==> src/rtl/video_pkg.sv <==
// Shared definitions for the scan-out colour path: default VGA timing,
// pixel record layout and RGB332 field helpers.
package video_pkg;

    // Default 640x480 timing (pixels / lines)
    localparam int H_ACTIVE_DEF = 640;
    localparam int H_FP_DEF     = 16;
    localparam int H_SYNC_DEF   = 96;
    localparam int H_BP_DEF     = 48;
    localparam int V_ACTIVE_DEF = 480;
    localparam int V_FP_DEF     = 10;
    localparam int V_SYNC_DEF   = 2;
    localparam int V_BP_DEF     = 33;
    localparam int PIX_DIV_DEF  = 4;

    // Record and colour field widths
    localparam int COORD_W = 10;
    localparam int COLOR_W = 8;
    localparam int R_W     = 3;
    localparam int G_W     = 3;
    localparam int B_W     = 2;

    typedef logic [COLOR_W-1:0] rgb332_t;
    typedef logic [R_W-1:0]     red_t;
    typedef logic [G_W-1:0]     green_t;
    typedef logic [B_W-1:0]     blue_t;

    localparam rgb332_t UNDERFLOW_COLOR_DEF = 8'hE3;

    // One pixel record as delivered by the shading core
    typedef struct packed {
        logic    shadow;
        logic    link;
        logic    trans;
        rgb332_t link_color;
        rgb332_t tile_color;
    } pix_rec_t;

    // RGB332 layout is {r[7:5], g[4:2], b[1:0]}
    function automatic red_t get_r(input rgb332_t c);
        return c[7:5];
    endfunction

    function automatic green_t get_g(input rgb332_t c);
        return c[4:2];
    endfunction

    function automatic blue_t get_b(input rgb332_t c);
        return c[1:0];
    endfunction

endpackage

==> src/rtl/pixel_color_mix.sv <==
// Combinational colour resolve: pixel record flags and colours plus blank
// produce the RGB332 channels for one pixel.
module pixel_color_mix
    import video_pkg::*;
(
    input  logic     blank,
    input  pix_rec_t rec,
    output red_t     r,
    output green_t   g,
    output blue_t    b
);

    logic covered;

    // A shadow or link object only takes effect when it is not transparent
    assign covered = (rec.shadow || rec.link) && !rec.trans;

    // Priority resolve: blank, then shadow (half-bright tile), link, tile
    always_comb begin
        // NOTE: every output gets a default first so no path leaves it unassigned (no latch).
        r = '0;
        g = '0;
        b = '0;
        if (blank) begin
            r = '0;
            g = '0;
            b = '0;
        end else if (covered && rec.shadow) begin
            r = get_r(rec.tile_color) >> 1;
            g = get_g(rec.tile_color) >> 1;
            b = get_b(rec.tile_color) >> 1;
        end else if (covered && rec.link) begin
            r = get_r(rec.link_color);
            g = get_g(rec.link_color);
            b = get_b(rec.link_color);
        end else begin
            r = get_r(rec.tile_color);
            g = get_g(rec.tile_color);
            b = get_b(rec.tile_color);
        end
    end

endmodule

==> src/rtl/scan_color_sequencer.sv <==
// Scan-out controller: VGA timing generation, one-record-per-active-pixel
// handshake with the shading core, colour resolve and registered,
// mutually aligned RGB/sync/blank outputs with a sticky underflow flag.
module scan_color_sequencer
    import video_pkg::*;
#(
    parameter int      H_ACTIVE        = H_ACTIVE_DEF,
    parameter int      H_FP            = H_FP_DEF,
    parameter int      H_SYNC          = H_SYNC_DEF,
    parameter int      H_BP            = H_BP_DEF,
    parameter int      V_ACTIVE        = V_ACTIVE_DEF,
    parameter int      V_FP            = V_FP_DEF,
    parameter int      V_SYNC          = V_SYNC_DEF,
    parameter int      V_BP            = V_BP_DEF,
    parameter int      PIX_DIV         = PIX_DIV_DEF,
    parameter rgb332_t UNDERFLOW_COLOR = UNDERFLOW_COLOR_DEF
) (
    input  logic               clk,
    input  logic               rst,
    input  logic               enable,
    input  logic               clr_err,
    input  logic               pix_valid,
    output logic               pix_ready,
    input  logic               b_shadow,
    input  logic               b_link,
    input  logic               b_trans,
    input  logic [COLOR_W-1:0] link_color,
    input  logic [COLOR_W-1:0] tile_color,
    output logic [COORD_W-1:0] pix_x,
    output logic [COORD_W-1:0] pix_y,
    output logic               frame_start,
    output logic [R_W-1:0]     r,
    output logic [G_W-1:0]     g,
    output logic [B_W-1:0]     b,
    output logic               hsync,
    output logic               vsync,
    output logic               blank,
    output logic               underflow
);

    localparam int H_TOTAL = H_ACTIVE + H_FP + H_SYNC + H_BP;
    localparam int V_TOTAL = V_ACTIVE + V_FP + V_SYNC + V_BP;
    localparam int DIV_W   = (PIX_DIV > 1) ? $clog2(PIX_DIV) : 1;

    // Timing boundaries sized to the counters they are compared against
    localparam logic [COORD_W-1:0] H_ACT_END = COORD_W'(H_ACTIVE);
    localparam logic [COORD_W-1:0] HS_START  = COORD_W'(H_ACTIVE + H_FP);
    localparam logic [COORD_W-1:0] HS_END    = COORD_W'(H_ACTIVE + H_FP + H_SYNC);
    localparam logic [COORD_W-1:0] H_LAST    = COORD_W'(H_TOTAL - 1);
    localparam logic [COORD_W-1:0] V_ACT_END = COORD_W'(V_ACTIVE);
    localparam logic [COORD_W-1:0] VS_START  = COORD_W'(V_ACTIVE + V_FP);
    localparam logic [COORD_W-1:0] VS_END    = COORD_W'(V_ACTIVE + V_FP + V_SYNC);
    localparam logic [COORD_W-1:0] V_LAST    = COORD_W'(V_TOTAL - 1);
    localparam logic [DIV_W-1:0]   DIV_LAST  = DIV_W'(PIX_DIV - 1);

    logic [DIV_W-1:0]   div;
    logic [COORD_W-1:0] x;
    logic [COORD_W-1:0] y;

    logic     tick;
    logic     x_last;
    logic     y_last;
    logic     active;
    logic     hsync_c;
    logic     vsync_c;
    logic     starve;
    pix_rec_t rec;
    red_t     mix_r;
    green_t   mix_g;
    blue_t    mix_b;

    // Pixel tick and position decode, all from the pre-tick counters
    assign tick    = enable && (div == DIV_LAST);
    assign x_last  = (x == H_LAST);
    assign y_last  = (y == V_LAST);
    assign active  = (x < H_ACT_END) && (y < V_ACT_END);
    assign hsync_c = !((x >= HS_START) && (x < HS_END));
    assign vsync_c = !((y >= VS_START) && (y < VS_END));

    // A record is taken only on an active tick with upstream valid
    assign pix_ready   = tick && active && pix_valid;
    assign starve      = tick && active && !pix_valid;
    assign frame_start = tick && (x == '0) && (y == '0);

    assign pix_x = x;
    assign pix_y = y;

    assign rec = '{
        shadow:     b_shadow,
        link:       b_link,
        trans:      b_trans,
        link_color: link_color,
        tile_color: tile_color
    };

    pixel_color_mix u_mix (
        .blank (!active),
        .rec   (rec),
        .r     (mix_r),
        .g     (mix_g),
        .b     (mix_b)
    );

    // Clock divider and raster counters; disabled scan parks at the origin
    always_ff @(posedge clk or posedge rst) begin
        // NOTE: state registers use non-blocking assignments so every flop samples pre-edge values.
        if (rst) begin
            div <= '0;
            x   <= '0;
            y   <= '0;
        end else if (!enable) begin
            div <= '0;
            x   <= '0;
            y   <= '0;
        end else begin
            div <= tick ? '0 : div + DIV_W'(1);
            if (tick) begin
                if (x_last) begin
                    x <= '0;
                    y <= y_last ? '0 : y + COORD_W'(1);
                end else begin
                    x <= x + COORD_W'(1);
                end
            end
        end
    end

    // Output registers: colour, syncs and blank all load on the same tick
    always_ff @(posedge clk or posedge rst) begin
        if (rst) begin
            r     <= '0;
            g     <= '0;
            b     <= '0;
            hsync <= 1'b1;
            vsync <= 1'b1;
            blank <= 1'b1;
        end else if (!enable) begin
            r     <= '0;
            g     <= '0;
            b     <= '0;
            hsync <= 1'b1;
            vsync <= 1'b1;
            blank <= 1'b1;
        end else if (tick) begin
            hsync <= hsync_c;
            vsync <= vsync_c;
            blank <= !active;
            if (starve) begin
                r <= get_r(UNDERFLOW_COLOR);
                g <= get_g(UNDERFLOW_COLOR);
                b <= get_b(UNDERFLOW_COLOR);
            end else begin
                r <= mix_r;
                g <= mix_g;
                b <= mix_b;
            end
        end
    end

    // Sticky underflow flag; a starve event outranks a same-cycle clear
    always_ff @(posedge clk or posedge rst) begin
        if (rst) begin
            underflow <= 1'b0;
        end else if (starve) begin
            underflow <= 1'b1;
        end else if (clr_err) begin
            underflow <= 1'b0;
        end
    end

endmodule
==> config.mk <==
export PLATFORM = asap7
export DESIGN_NAME = scan_color_sequencer
export DESIGN_NICKNAME = d
export VERILOG_FILES = /design/src/rtl/video_pkg.sv /design/src/rtl/pixel_color_mix.sv /design/src/rtl/scan_color_sequencer.sv
export SDC_FILE = /design/constraint.sdc
export NUM_CORES = 1
export LEC_CHECK = 0
export ABC_AREA = 1
export BUFFER_PORTS_ARGS = -buffer_cell BUFx4_ASAP7_75t_R
export CORE_UTILIZATION = 25
export CORNER = WC
export CTS_CLUSTER_DIAMETER = 50
export DETAILED_ROUTE_END_ITERATION = 6
export PLACE_DENSITY = 0.54
export SETUP_SLACK_MARGIN = 5.0
export SYNTH_ARGS = -nofsm -noshare
export SYNTH_HDL_FRONTEND = slang
export SYNTH_HIERARCHICAL = 1
export SYNTH_MINIMUM_KEEP_SIZE = 0
export SYNTH_SLANG_ARGS = --single-unit
==> constraint.sdc <==
# times in ps, capacitances in fF
create_clock -name clk -period 590 [get_ports clk]
set_input_delay 59 -clock clk [delete_from_list [all_inputs] [get_ports clk]]
set_output_delay 59 -clock clk [all_outputs]
set_load 0.5 [all_outputs]
Word level (Yosys, flattened, before mapping)

Cells that the tools add are included.

Add/subtract/negate cells: 3
Magnitude comparators: 6
Equal/unequal tests: 5
Multiplexer cells: 35
Reduce and logical (&&, ||, !) cells: 22

Operator list:

| operator              | count |
|---|---|
| $mux 10               | 7 |
| $mux 3                | 12 |
| $add 10x1->10 const B | 2 |
| $eq 10x10->1 const B  | 2 |
| $logic_not 10->1      | 2 |
| $lt 10x10->1 const B  | 2 |
| $lt 10x9->1 const B   | 2 |
| $mux 2                | 8 |
| $logic_and 1x1->1     | 12 |
| $ge 10x10->1 const B  | 1 |
| $ge 10x9->1 const B   | 1 |
| $mux 1                | 8 |
| $logic_not 1->1       | 5 |
| $ne 2x1->1 const B    | 2 |
| $add 2x1->2 const B   | 1 |
| $eq 2x2->1 const B    | 1 |
| $reduce_and 2->1      | 1 |
| $reduce_bool 2->1     | 1 |
| $logic_or 1x1->1      | 1 |

Register bits after elaboration: 34
Input bits: 24
Output and inout bits: 34
Word-level logic and storage cells: 81

Logic depth before layout (Yosys ltp)

Gate-level depths: netlist (run 1).

Depth in word-level cells: 9
Gate-level depth with buffers: 11
Gate-level depth less buffers: 10

Cells and area by module

Netlist (run 1), hierarchy kept.

Modules (own cells, without submodules):

| module               | times used | cells each | area an instance (um^2) |
|---|---|---|---|
| scan_color_sequencer | 1          | 241        | 33.607 |
| pixel_color_mix      | 1          | 37         | 3.864 |

Least setup slack after synthesis (run 1)

No wires, ideal clock.

Kind: register -> register
Start: register y[6] (netlist: pix_y[6])
End: register r[1]
Arrival time: 441.6 ps
Data required time: 556.3 ps
Path slack: 114.7 ps
Cell stages (with the launch flop): 11
Buffers on the path: 0
Clock period less this slack: 475.3 ps
Path through: DFFASRHQNx1 NOR2x1 NAND2x1 INVx1 NAND2x2 NAND2x1 AOI21x1 OAI21x1 OAI21x1 AO22x1 OR2x2

Elaborated cells on any way between the ends: 8

RTL lines:

| item                   | RTL line                    | RTL |
|---|---|---|
| start, declared        | scan_color_sequencer.sv:58  | `logic [COORD_W-1:0] y;` |
| start signal, assigned | scan_color_sequencer.sv:120 | `y <= y_last ? '0 : y + COORD_W'(1);` |
| $lt 10x9->1            | scan_color_sequencer.sv:76  | `assign active = (x < H_ACT_END) && (y < V_ACT_END);` |
| $logic_and 1x1->1      | scan_color_sequencer.sv:76  |  |
| $mux 3                 | pixel_color_mix.sv:24       | `if (blank) begin` |
| net mix_r[1]           | scan_color_sequencer.sv:68  | `red_t mix_r;` |
| $mux 3                 | scan_color_sequencer.sv:148 | `if (starve) begin` |
| $mux 3                 | scan_color_sequencer.sv:144 | `end else if (tick) begin` |
| $mux 3                 | scan_color_sequencer.sv:137 | `end else if (!enable) begin` |
| end signal, assigned   | scan_color_sequencer.sv:149 | `r <= get_r(UNDERFLOW_COLOR);` |
| end signal, assigned   | scan_color_sequencer.sv:153 | `r <= mix_r;` |
| end, declared          | scan_color_sequencer.sv:32  | `output logic [R_W-1:0] r,` |

The timed path passes the listed nets, and every way through them passes these cells. The select of a mux whose other input is x is not followed.
A chain may end at the register's enable or synchronous reset.

Worst setup path in the final report (run 1)

Start: register div[0]
End: output frame_start

Longest elaborated chain between the ends: 4

RTL lines:

| item                            | RTL line                    | RTL |
|---|---|---|
| start, declared                 | scan_color_sequencer.sv:56  | `logic [DIV_W-1:0] div;` |
| start signal, assigned          | scan_color_sequencer.sv:116 | `div <= tick ? '0 : div + DIV_W'(1);` |
| $eq 2x2->1                      | scan_color_sequencer.sv:73  | `assign tick = enable && (div == DIV_LAST);` |
| $logic_and 1x1->1               | scan_color_sequencer.sv:73  |  |
| $logic_and 1x1->1 (2 in series) | scan_color_sequencer.sv:83  | `assign frame_start = tick && (x == '0) && (y == '0);` |
| end, declared                   | scan_color_sequencer.sv:31  | `output logic frame_start,` |

Every way passes these cells.

==> impl_metrics.env, run 1 <==
export IMPL_status="completed"
export IMPL_dp_slack_ps=87.2
export IMPL_cts_buffers=5
export IMPL_cts_root_buffer="BUFx4"
export IMPL_fp_dieW_um=14.2
export IMPL_track_usage_pct=5.15
export IMPL_io_buffers=57
export IMPL_multi_input_area_um2=21.0
export IMPL_netlist_area_leader_share_pct=34.4
export IMPL_final_layout_size_suffix_gt1_share_pct=32.6
export IMPL_vias=2681
export IMPL_async_flop_share_pct=100
export IMPL_regArea_um2=12.9
export IMPL_synth_area_leaders="DFFASRHQNx1, OAI21x1, NAND2x1"
export IMPL_drt_wl_total_um=798
export IMPL_wl_per_cell_um=1.73
export IMPL_holdWs_ps=20.5
export IMPL_timing_rr_start="pix_y[6]"
export IMPL_maxCapViolations=0
export IMPL_drv_slew=0
export IMPL_cp_arrival_ps=493
export IMPL_syn2layout_area_growth_pct=26.3
export IMPL_reg2reg_to="r[2]"
export IMPL_drtAntennaViolNets=0
export IMPL_nNetsFinal=394
export IMPL_dr_max_layer_used="M5"
export IMPL_synth_seq_cells=34
export IMPL_reg2reg_depth=10
export IMPL_cts_resized=0
export IMPL_min_path_type="in2async"
export IMPL_die_h_um=14.2
export IMPL_htree_num_levels=2
export IMPL_dr_pass1_iters=3
export IMPL_setup_violations=0
export IMPL_overflow=0
export IMPL_cts_max_path_buffers=2
export IMPL_cp_max_fo=13
export IMPL_synth_seq_area_share_pct=34.4
export IMPL_end_kind="output port"
export IMPL_hpwl_um=642
export IMPL_antennaDiodeCount=0
export IMPL_grt_pass1_vias=2634
export IMPL_pin_count=58
export IMPL_fin_crit_ps=552
export IMPL_finalSetupTns_ps=0
export IMPL_routed_via_density=5.82
export IMPL_synth_cells=278
export IMPL_r2r_slack_ps=81
export IMPL_clkLatencyLatePin_ps=81
export IMPL_synth_area_per_cell_um2=0.135
export IMPL_max_slew_margin_pct=47.6
export IMPL_vdd_drop_max_mv=0.688
export IMPL_grt_max_degree=23
export IMPL_synthFlopType="DFFASRHQNx1"
export IMPL_wl_m3_um=361
export IMPL_drc_errors=0
export IMPL_power_density_nw_per_um2=1980
export IMPL_cts_tree="built"
export IMPL_synth_area_um2=37.5
export IMPL_core_um2=148
export IMPL_initialDrtViolationCount=25
export IMPL_rsz0062_at_grt="no"
export IMPL_hold_viol=0
export IMPL_critPathLaunch="div[0]"
export IMPL_tightest_slew_ps=168
export IMPL_setup_ws_ps=37.7
export IMPL_cp_start_kind="flip-flop"
export IMPL_required_ps=531
export IMPL_wl_m2_um=326
export IMPL_clk_pin_slew_ps=35
export IMPL_rows=45
export IMPL_grt_pass1_wl_um=1290
export IMPL_fmax_ghz=1.81
export IMPL_synth_warnings=33
export IMPL_cts_sinks=34
export IMPL_synth_cell_types=33
export IMPL_die_area_um2=203
export IMPL_fillers=707
export IMPL_synth_top_cell_by_area="DFFASRHQNx1"
export IMPL_p_leak_uw=0.567
export IMPL_worstSetupPathType="reg2out"
export IMPL_gp_congestion=0.540
export IMPL_start_util_pct=25.3
export IMPL_wl_m4_um=71
export IMPL_final_setup_skew_ps=4.93
export IMPL_post_route_period_util_pct=93.6
cells in the mapped netlist, types with 2 or more instances:
cell type and instances:
XOR2x2 6, NOR3x1 6, NAND3x1 8, DFFASRHQNx1 34
NOR2x1 25, BUFx2 7, AO22x1 5, AND2x2 5
AND3x1 5, AND4x1 5, OA21x2 4, NAND3x2 4
INVx2 9, OA211x2 2, OAI21x1 28, AO21x1 5
NOR2x2 8, OR3x1 5, NAND2x2 3, AOI21x1 12
BUFx6f 3, INVx1 37, OAI22x1 2, NAND2x1 37
OR2x2 5
placed cells by master, fill, tap and decap left out, types with 2 or more instances in the layout:
cell / Yosys / layout
BUFx2: 7 / 7
INVx3: 0 / 2
AND2x2: 5 / 5
OR2x2: 5 / 5
OR3x1: 5 / 5
NAND3x2: 4 / 4
AOI21x1: 12 / 12
NOR3x1: 6 / 6
NAND2x2: 3 / 3
OA211x2: 2 / 2
DFFASRHQNx1: 34 / 34
OAI21x1: 28 / 28
INVx1: 37 / 36
AND3x1: 5 / 5
TIEHIx1: 1 / 34
NOR2x2: 8 / 8
BUFx4: 0 / 62
NOR2x1: 25 / 25
AO21x1: 5 / 5
INVx2: 9 / 10
AND4x1: 5 / 5
AO22x1: 5 / 5
OA21x2: 4 / 4
XOR2x2: 6 / 6
OAI22x1: 2 / 2
NAND3x1: 8 / 8
NAND2x1: 37 / 37
power breakdown:
part           leakage (µW)  switching, µW  internal, µW
Sequential           0.0670           1.38          34.4
Clock                0.0121           20.2          14.0
Combinational         0.488           13.2          10.1
logic make-up (layout without fill, tap and decap cells):
kind of cell | count (synthesis) | in the layout | synth area share, %
AO/OA/AOI/OAI | 60 | 60 | 18.9
XOR/XNOR | 6 | 6 | 2.57
buffers and inverters | 59 | 119 | 9.49
flip-flops | 34 | 34 | 34.4
other | 1 | 34 | 0.117
AND/OR/NAND/NOR | 118 | 118 | 34.5
worst max-delay path by stage:
stage	endpoint	slack, ps	cells past startpoint
after global placement	r[1]	91	10
final	frame_start	38	6
after detailed placement	r[2]	87	10
after CTS	frame_start	35	6
after floorplan	r[1]	115	10
after global routing	frame_start	15	6
timing repair:
action                    4_1_cts  5_1_grt
hold endpoints to repair        1        0
hold buffers                    2        0
setup buffers                   0        0
worst max-delay path: stages (launching register included):
cell	delay, ps
DFFASRHQNx1	119
NOR2x2	50
AND2x2	84
INVx1	40
OR4x1	61
NOR2x1	22
BUFx4	36
state kept, by name (all words and copies together) (netlist names):
name and cells:
pix_y 10, g 3, pix_x 10, hsync 1, b 2, blank 1, vsync 1, underflow 1
div 2, r 3
final cells by class:
| type | instances | area share [%] |
|---|---|---|
| tie cells | 34 | 3.14 |
| multi-input cells | 184 | 44.3 |
| clock buffers | 5 | 1.08 |
| well taps | 90 | 5.54 |
| repair buffers | 64 | 13.4 |
| inverters | 47 | 4.80 |
| flip-flops and latches | 34 | 27.2 |
| clock inverters | 3 | 0.524 |
stage by stage:
| stage | util (%) | power [µW] | cell area (µm²) | instances |
|---|---|---|---|---|
| final | 31.9 | 93.8 | 47.3 | 461 |
| after global routing | 31.9 | 98.3 | 47.3 | 461 |
| after CTS | 31.9 | 95.3 | 47.3 | 461 |
| after detailed placement | 31.3 | 60.6 | 46.4 | 451 |
| after global placement | 31.3 | 60.5 | 46.4 | 451 |
| after floorplan | - | 51.9 | 38.9 | 311 |
routing by layer:
metal  up-vias  global-route usage [%]
M1        1033                       -
M2        1463                    12.1
M3         145                    9.44
M4          40                    1.94
M5           0                    1.89
M6           0                       0
M7           -                       0
(Power assumes the default switching activity.)
==> run 2: changes to the inputs <==
- PLACE_DENSITY: 0.54 -> unset
==> run 2 against run 1 <==
Via count is 0.41% lower. Global-route usage hardly changed. Clock skew is 1.2 ps higher. Routed wire length is 0.25% higher. Core utilization hardly changed. Setup slack better by 6.6 ps. Die area stayed put. Maximum frequency is 1.2% higher. Combinational power hardly changed. Total power is 2.8% higher. Highest routed layer unchanged.
==> impl_metrics.env, run 2 (synthesis gave the netlist of run 1 again) <==
export IMPL_io_buffers=57
export IMPL_vdd_drop_max_mv=0.743
export IMPL_grt_use_m3_pct=9.99
export IMPL_end_kind="output port"
export IMPL_maxCapViolations=0
export IMPL_vias=2670
export IMPL_overflow=0
export IMPL_power_density_nw_per_um2=2030
export IMPL_post_route_period_util_pct=92.5
export IMPL_nNetsFinal=394
export IMPL_core_um2=148
export IMPL_cp_max_fo=13
export IMPL_cts_setup_buffers=0
export IMPL_max_slew_margin_pct=52.4
export IMPL_crit_slowest_cell="DFFASRHQNx1"
export IMPL_pin_count=58
export IMPL_hold_buffers=2
export IMPL_grt_max_degree=21
export IMPL_tightest_slew_ps=152
export IMPL_cts_tree="built"
export IMPL_dr_pass1_iters=2
export IMPL_layout_common_cells="BUFx4, NAND2x1, INVx1, DFFASRHQNx1, TIEHIx1"
export IMPL_initialDrtViolationCount=67
export IMPL_grt_pass1_vias=2651
export IMPL_finalSetupTns_ps=0
export IMPL_clkLatencyLatePin_ps=82
export IMPL_gp_congestion=0.535
export IMPL_start_util_pct=25.3
export IMPL_grt_use_m2_pct=11.7
export IMPL_dp_slack_ps=81.1
export IMPL_setup_ws_ps=44.3
export IMPL_hpwl_um=646
export IMPL_die_h_um=14.2
export IMPL_cts_root_buffer="BUFx4"
export IMPL_crit_family="simple AND/OR/NAND/NOR gates"
export IMPL_fin_crit_ps=546
export IMPL_cts_buffers=5
export IMPL_cts_max_path_buffers=2
export IMPL_routed_via_density=5.79
export IMPL_clk_pin_slew_ps=36
export IMPL_drc_errors=0
export IMPL_antennaDiodeCount=0
export IMPL_final_layout_size_suffix_gt1_share_pct=32.6
export IMPL_postLayoutCoreUtil_pct=32.0
export IMPL_wl_per_cell_um=1.74
export IMPL_cts_sinks=34
export IMPL_grt_busiest_layer="M2"
export IMPL_rows=45
export IMPL_grt_pass1_wl_um=1310
export IMPL_fmax_ghz=1.83
export IMPL_min_path_type="in2async"
export IMPL_track_usage_pct=5.17
export IMPL_cp_num_buf_inv=2
export IMPL_drt_wl_total_um=800
export IMPL_final_setup_skew_ps=6.13
export IMPL_final_common_cell="BUFx4"
export IMPL_setup_violations=0
export IMPL_cp_arrival_ps=487
export IMPL_htree_num_levels=2
export IMPL_crit_path_cell_trace="NOR2x2 > AND2x2 > INVx1 > OR4x1 > NOR2x1 > BUFx4"
export IMPL_syn2layout_area_growth_pct=26.5
export IMPL_cpPeakStageDelay_ps=119
export IMPL_hold_viol=0
export IMPL_cts_resized=0
export IMPL_required_ps=531
export IMPL_drv_slew=0
export IMPL_drtAntennaViolNets=0
export IMPL_rsz0062_at_grt="no"
export IMPL_cp_start_kind="flip-flop"
export IMPL_p_leak_uw=0.569
export IMPL_status="completed"
export IMPL_die_area_um2=203
export IMPL_fp_dieW_um=14.2
export IMPL_gr_usage_m4_pct=1.52
export IMPL_worstSetupPathType="reg2out"
[run 2: cell type report]
class,instances,area [µm²]
tap,90,2.62
clock inverter,2,0.146
tie,34,1.49
fill,730,101
sequential,34,12.9
inverter,47,2.27
multi-input combinational,184,21.0
timing repair buffer,64,6.33
clock buffer,6,0.685
[run 2: stage by stage]
stage | hold WS [ps] | std cells | instance area [µm²] | total power (µW)
final | 15.7 | 461 | 47.4 | 96.5
after CTS | 18.0 | 461 | 47.4 | 97.4
after detailed placement | 82.5 | 451 | 46.4 | 60.5
after global placement | 82.1 | 451 | 46.4 | 60.5
after floorplan | 48.6 | 311 | 38.9 | 51.9
after global routing | 15.6 | 461 | 47.4 | 101
[run 2: path summary, 6_finish.rpt]
| kind | startpoint | end | slack (ps) | cells past startpoint |
|---|---|---|---|---|
| setup / recovery | div[0] | frame_start | 44 | 6 |
| hold / removal | rst | g[2] | 16 | 2 |
| setup reg to reg | pix_y[6] | b[0] | 77 | 10 |
| hold reg to reg | vsync | vsync | 86 | 1 |
| max in group asynchronous | rst | pix_x[1] | 436 | 3 |
| min in group clk | pix_valid | underflow | 26 | 3 |
[run 2: power by group]
group	leakage, µW	total (µW)	internal (µW)	switching [µW]
clock network	0.0137	36.9	17.5	19.3
logic	0.488	23.7	10.1	13.1
registers	0.0670	35.9	34.4	1.40
total	0.569	96.5	62.0	33.9
[run 2: per-layer routing]
metal  part of all wire (%)  vias to the layer above  routed length [µm]
M2                       41                     1480                 325
M7                        0                        -                   0
M3                       48                      114                 384
M1                        -                     1033                   -
M6                        0                        0                   0
M5                      5.0                        0                  40
M4                      6.1                       43                  49
[run 2: worst reg2reg max path: stages (launching register included)]
cell         delay, ps
DFFASRHQNx1        109
NOR2x1              40
NAND2x1             42
INVx1               31
NAND2x2             35
NAND2x1             29
AOI21x1             76
OAI21x1             38
OAI21x1             23
AO22x1              36
OR2x2               29
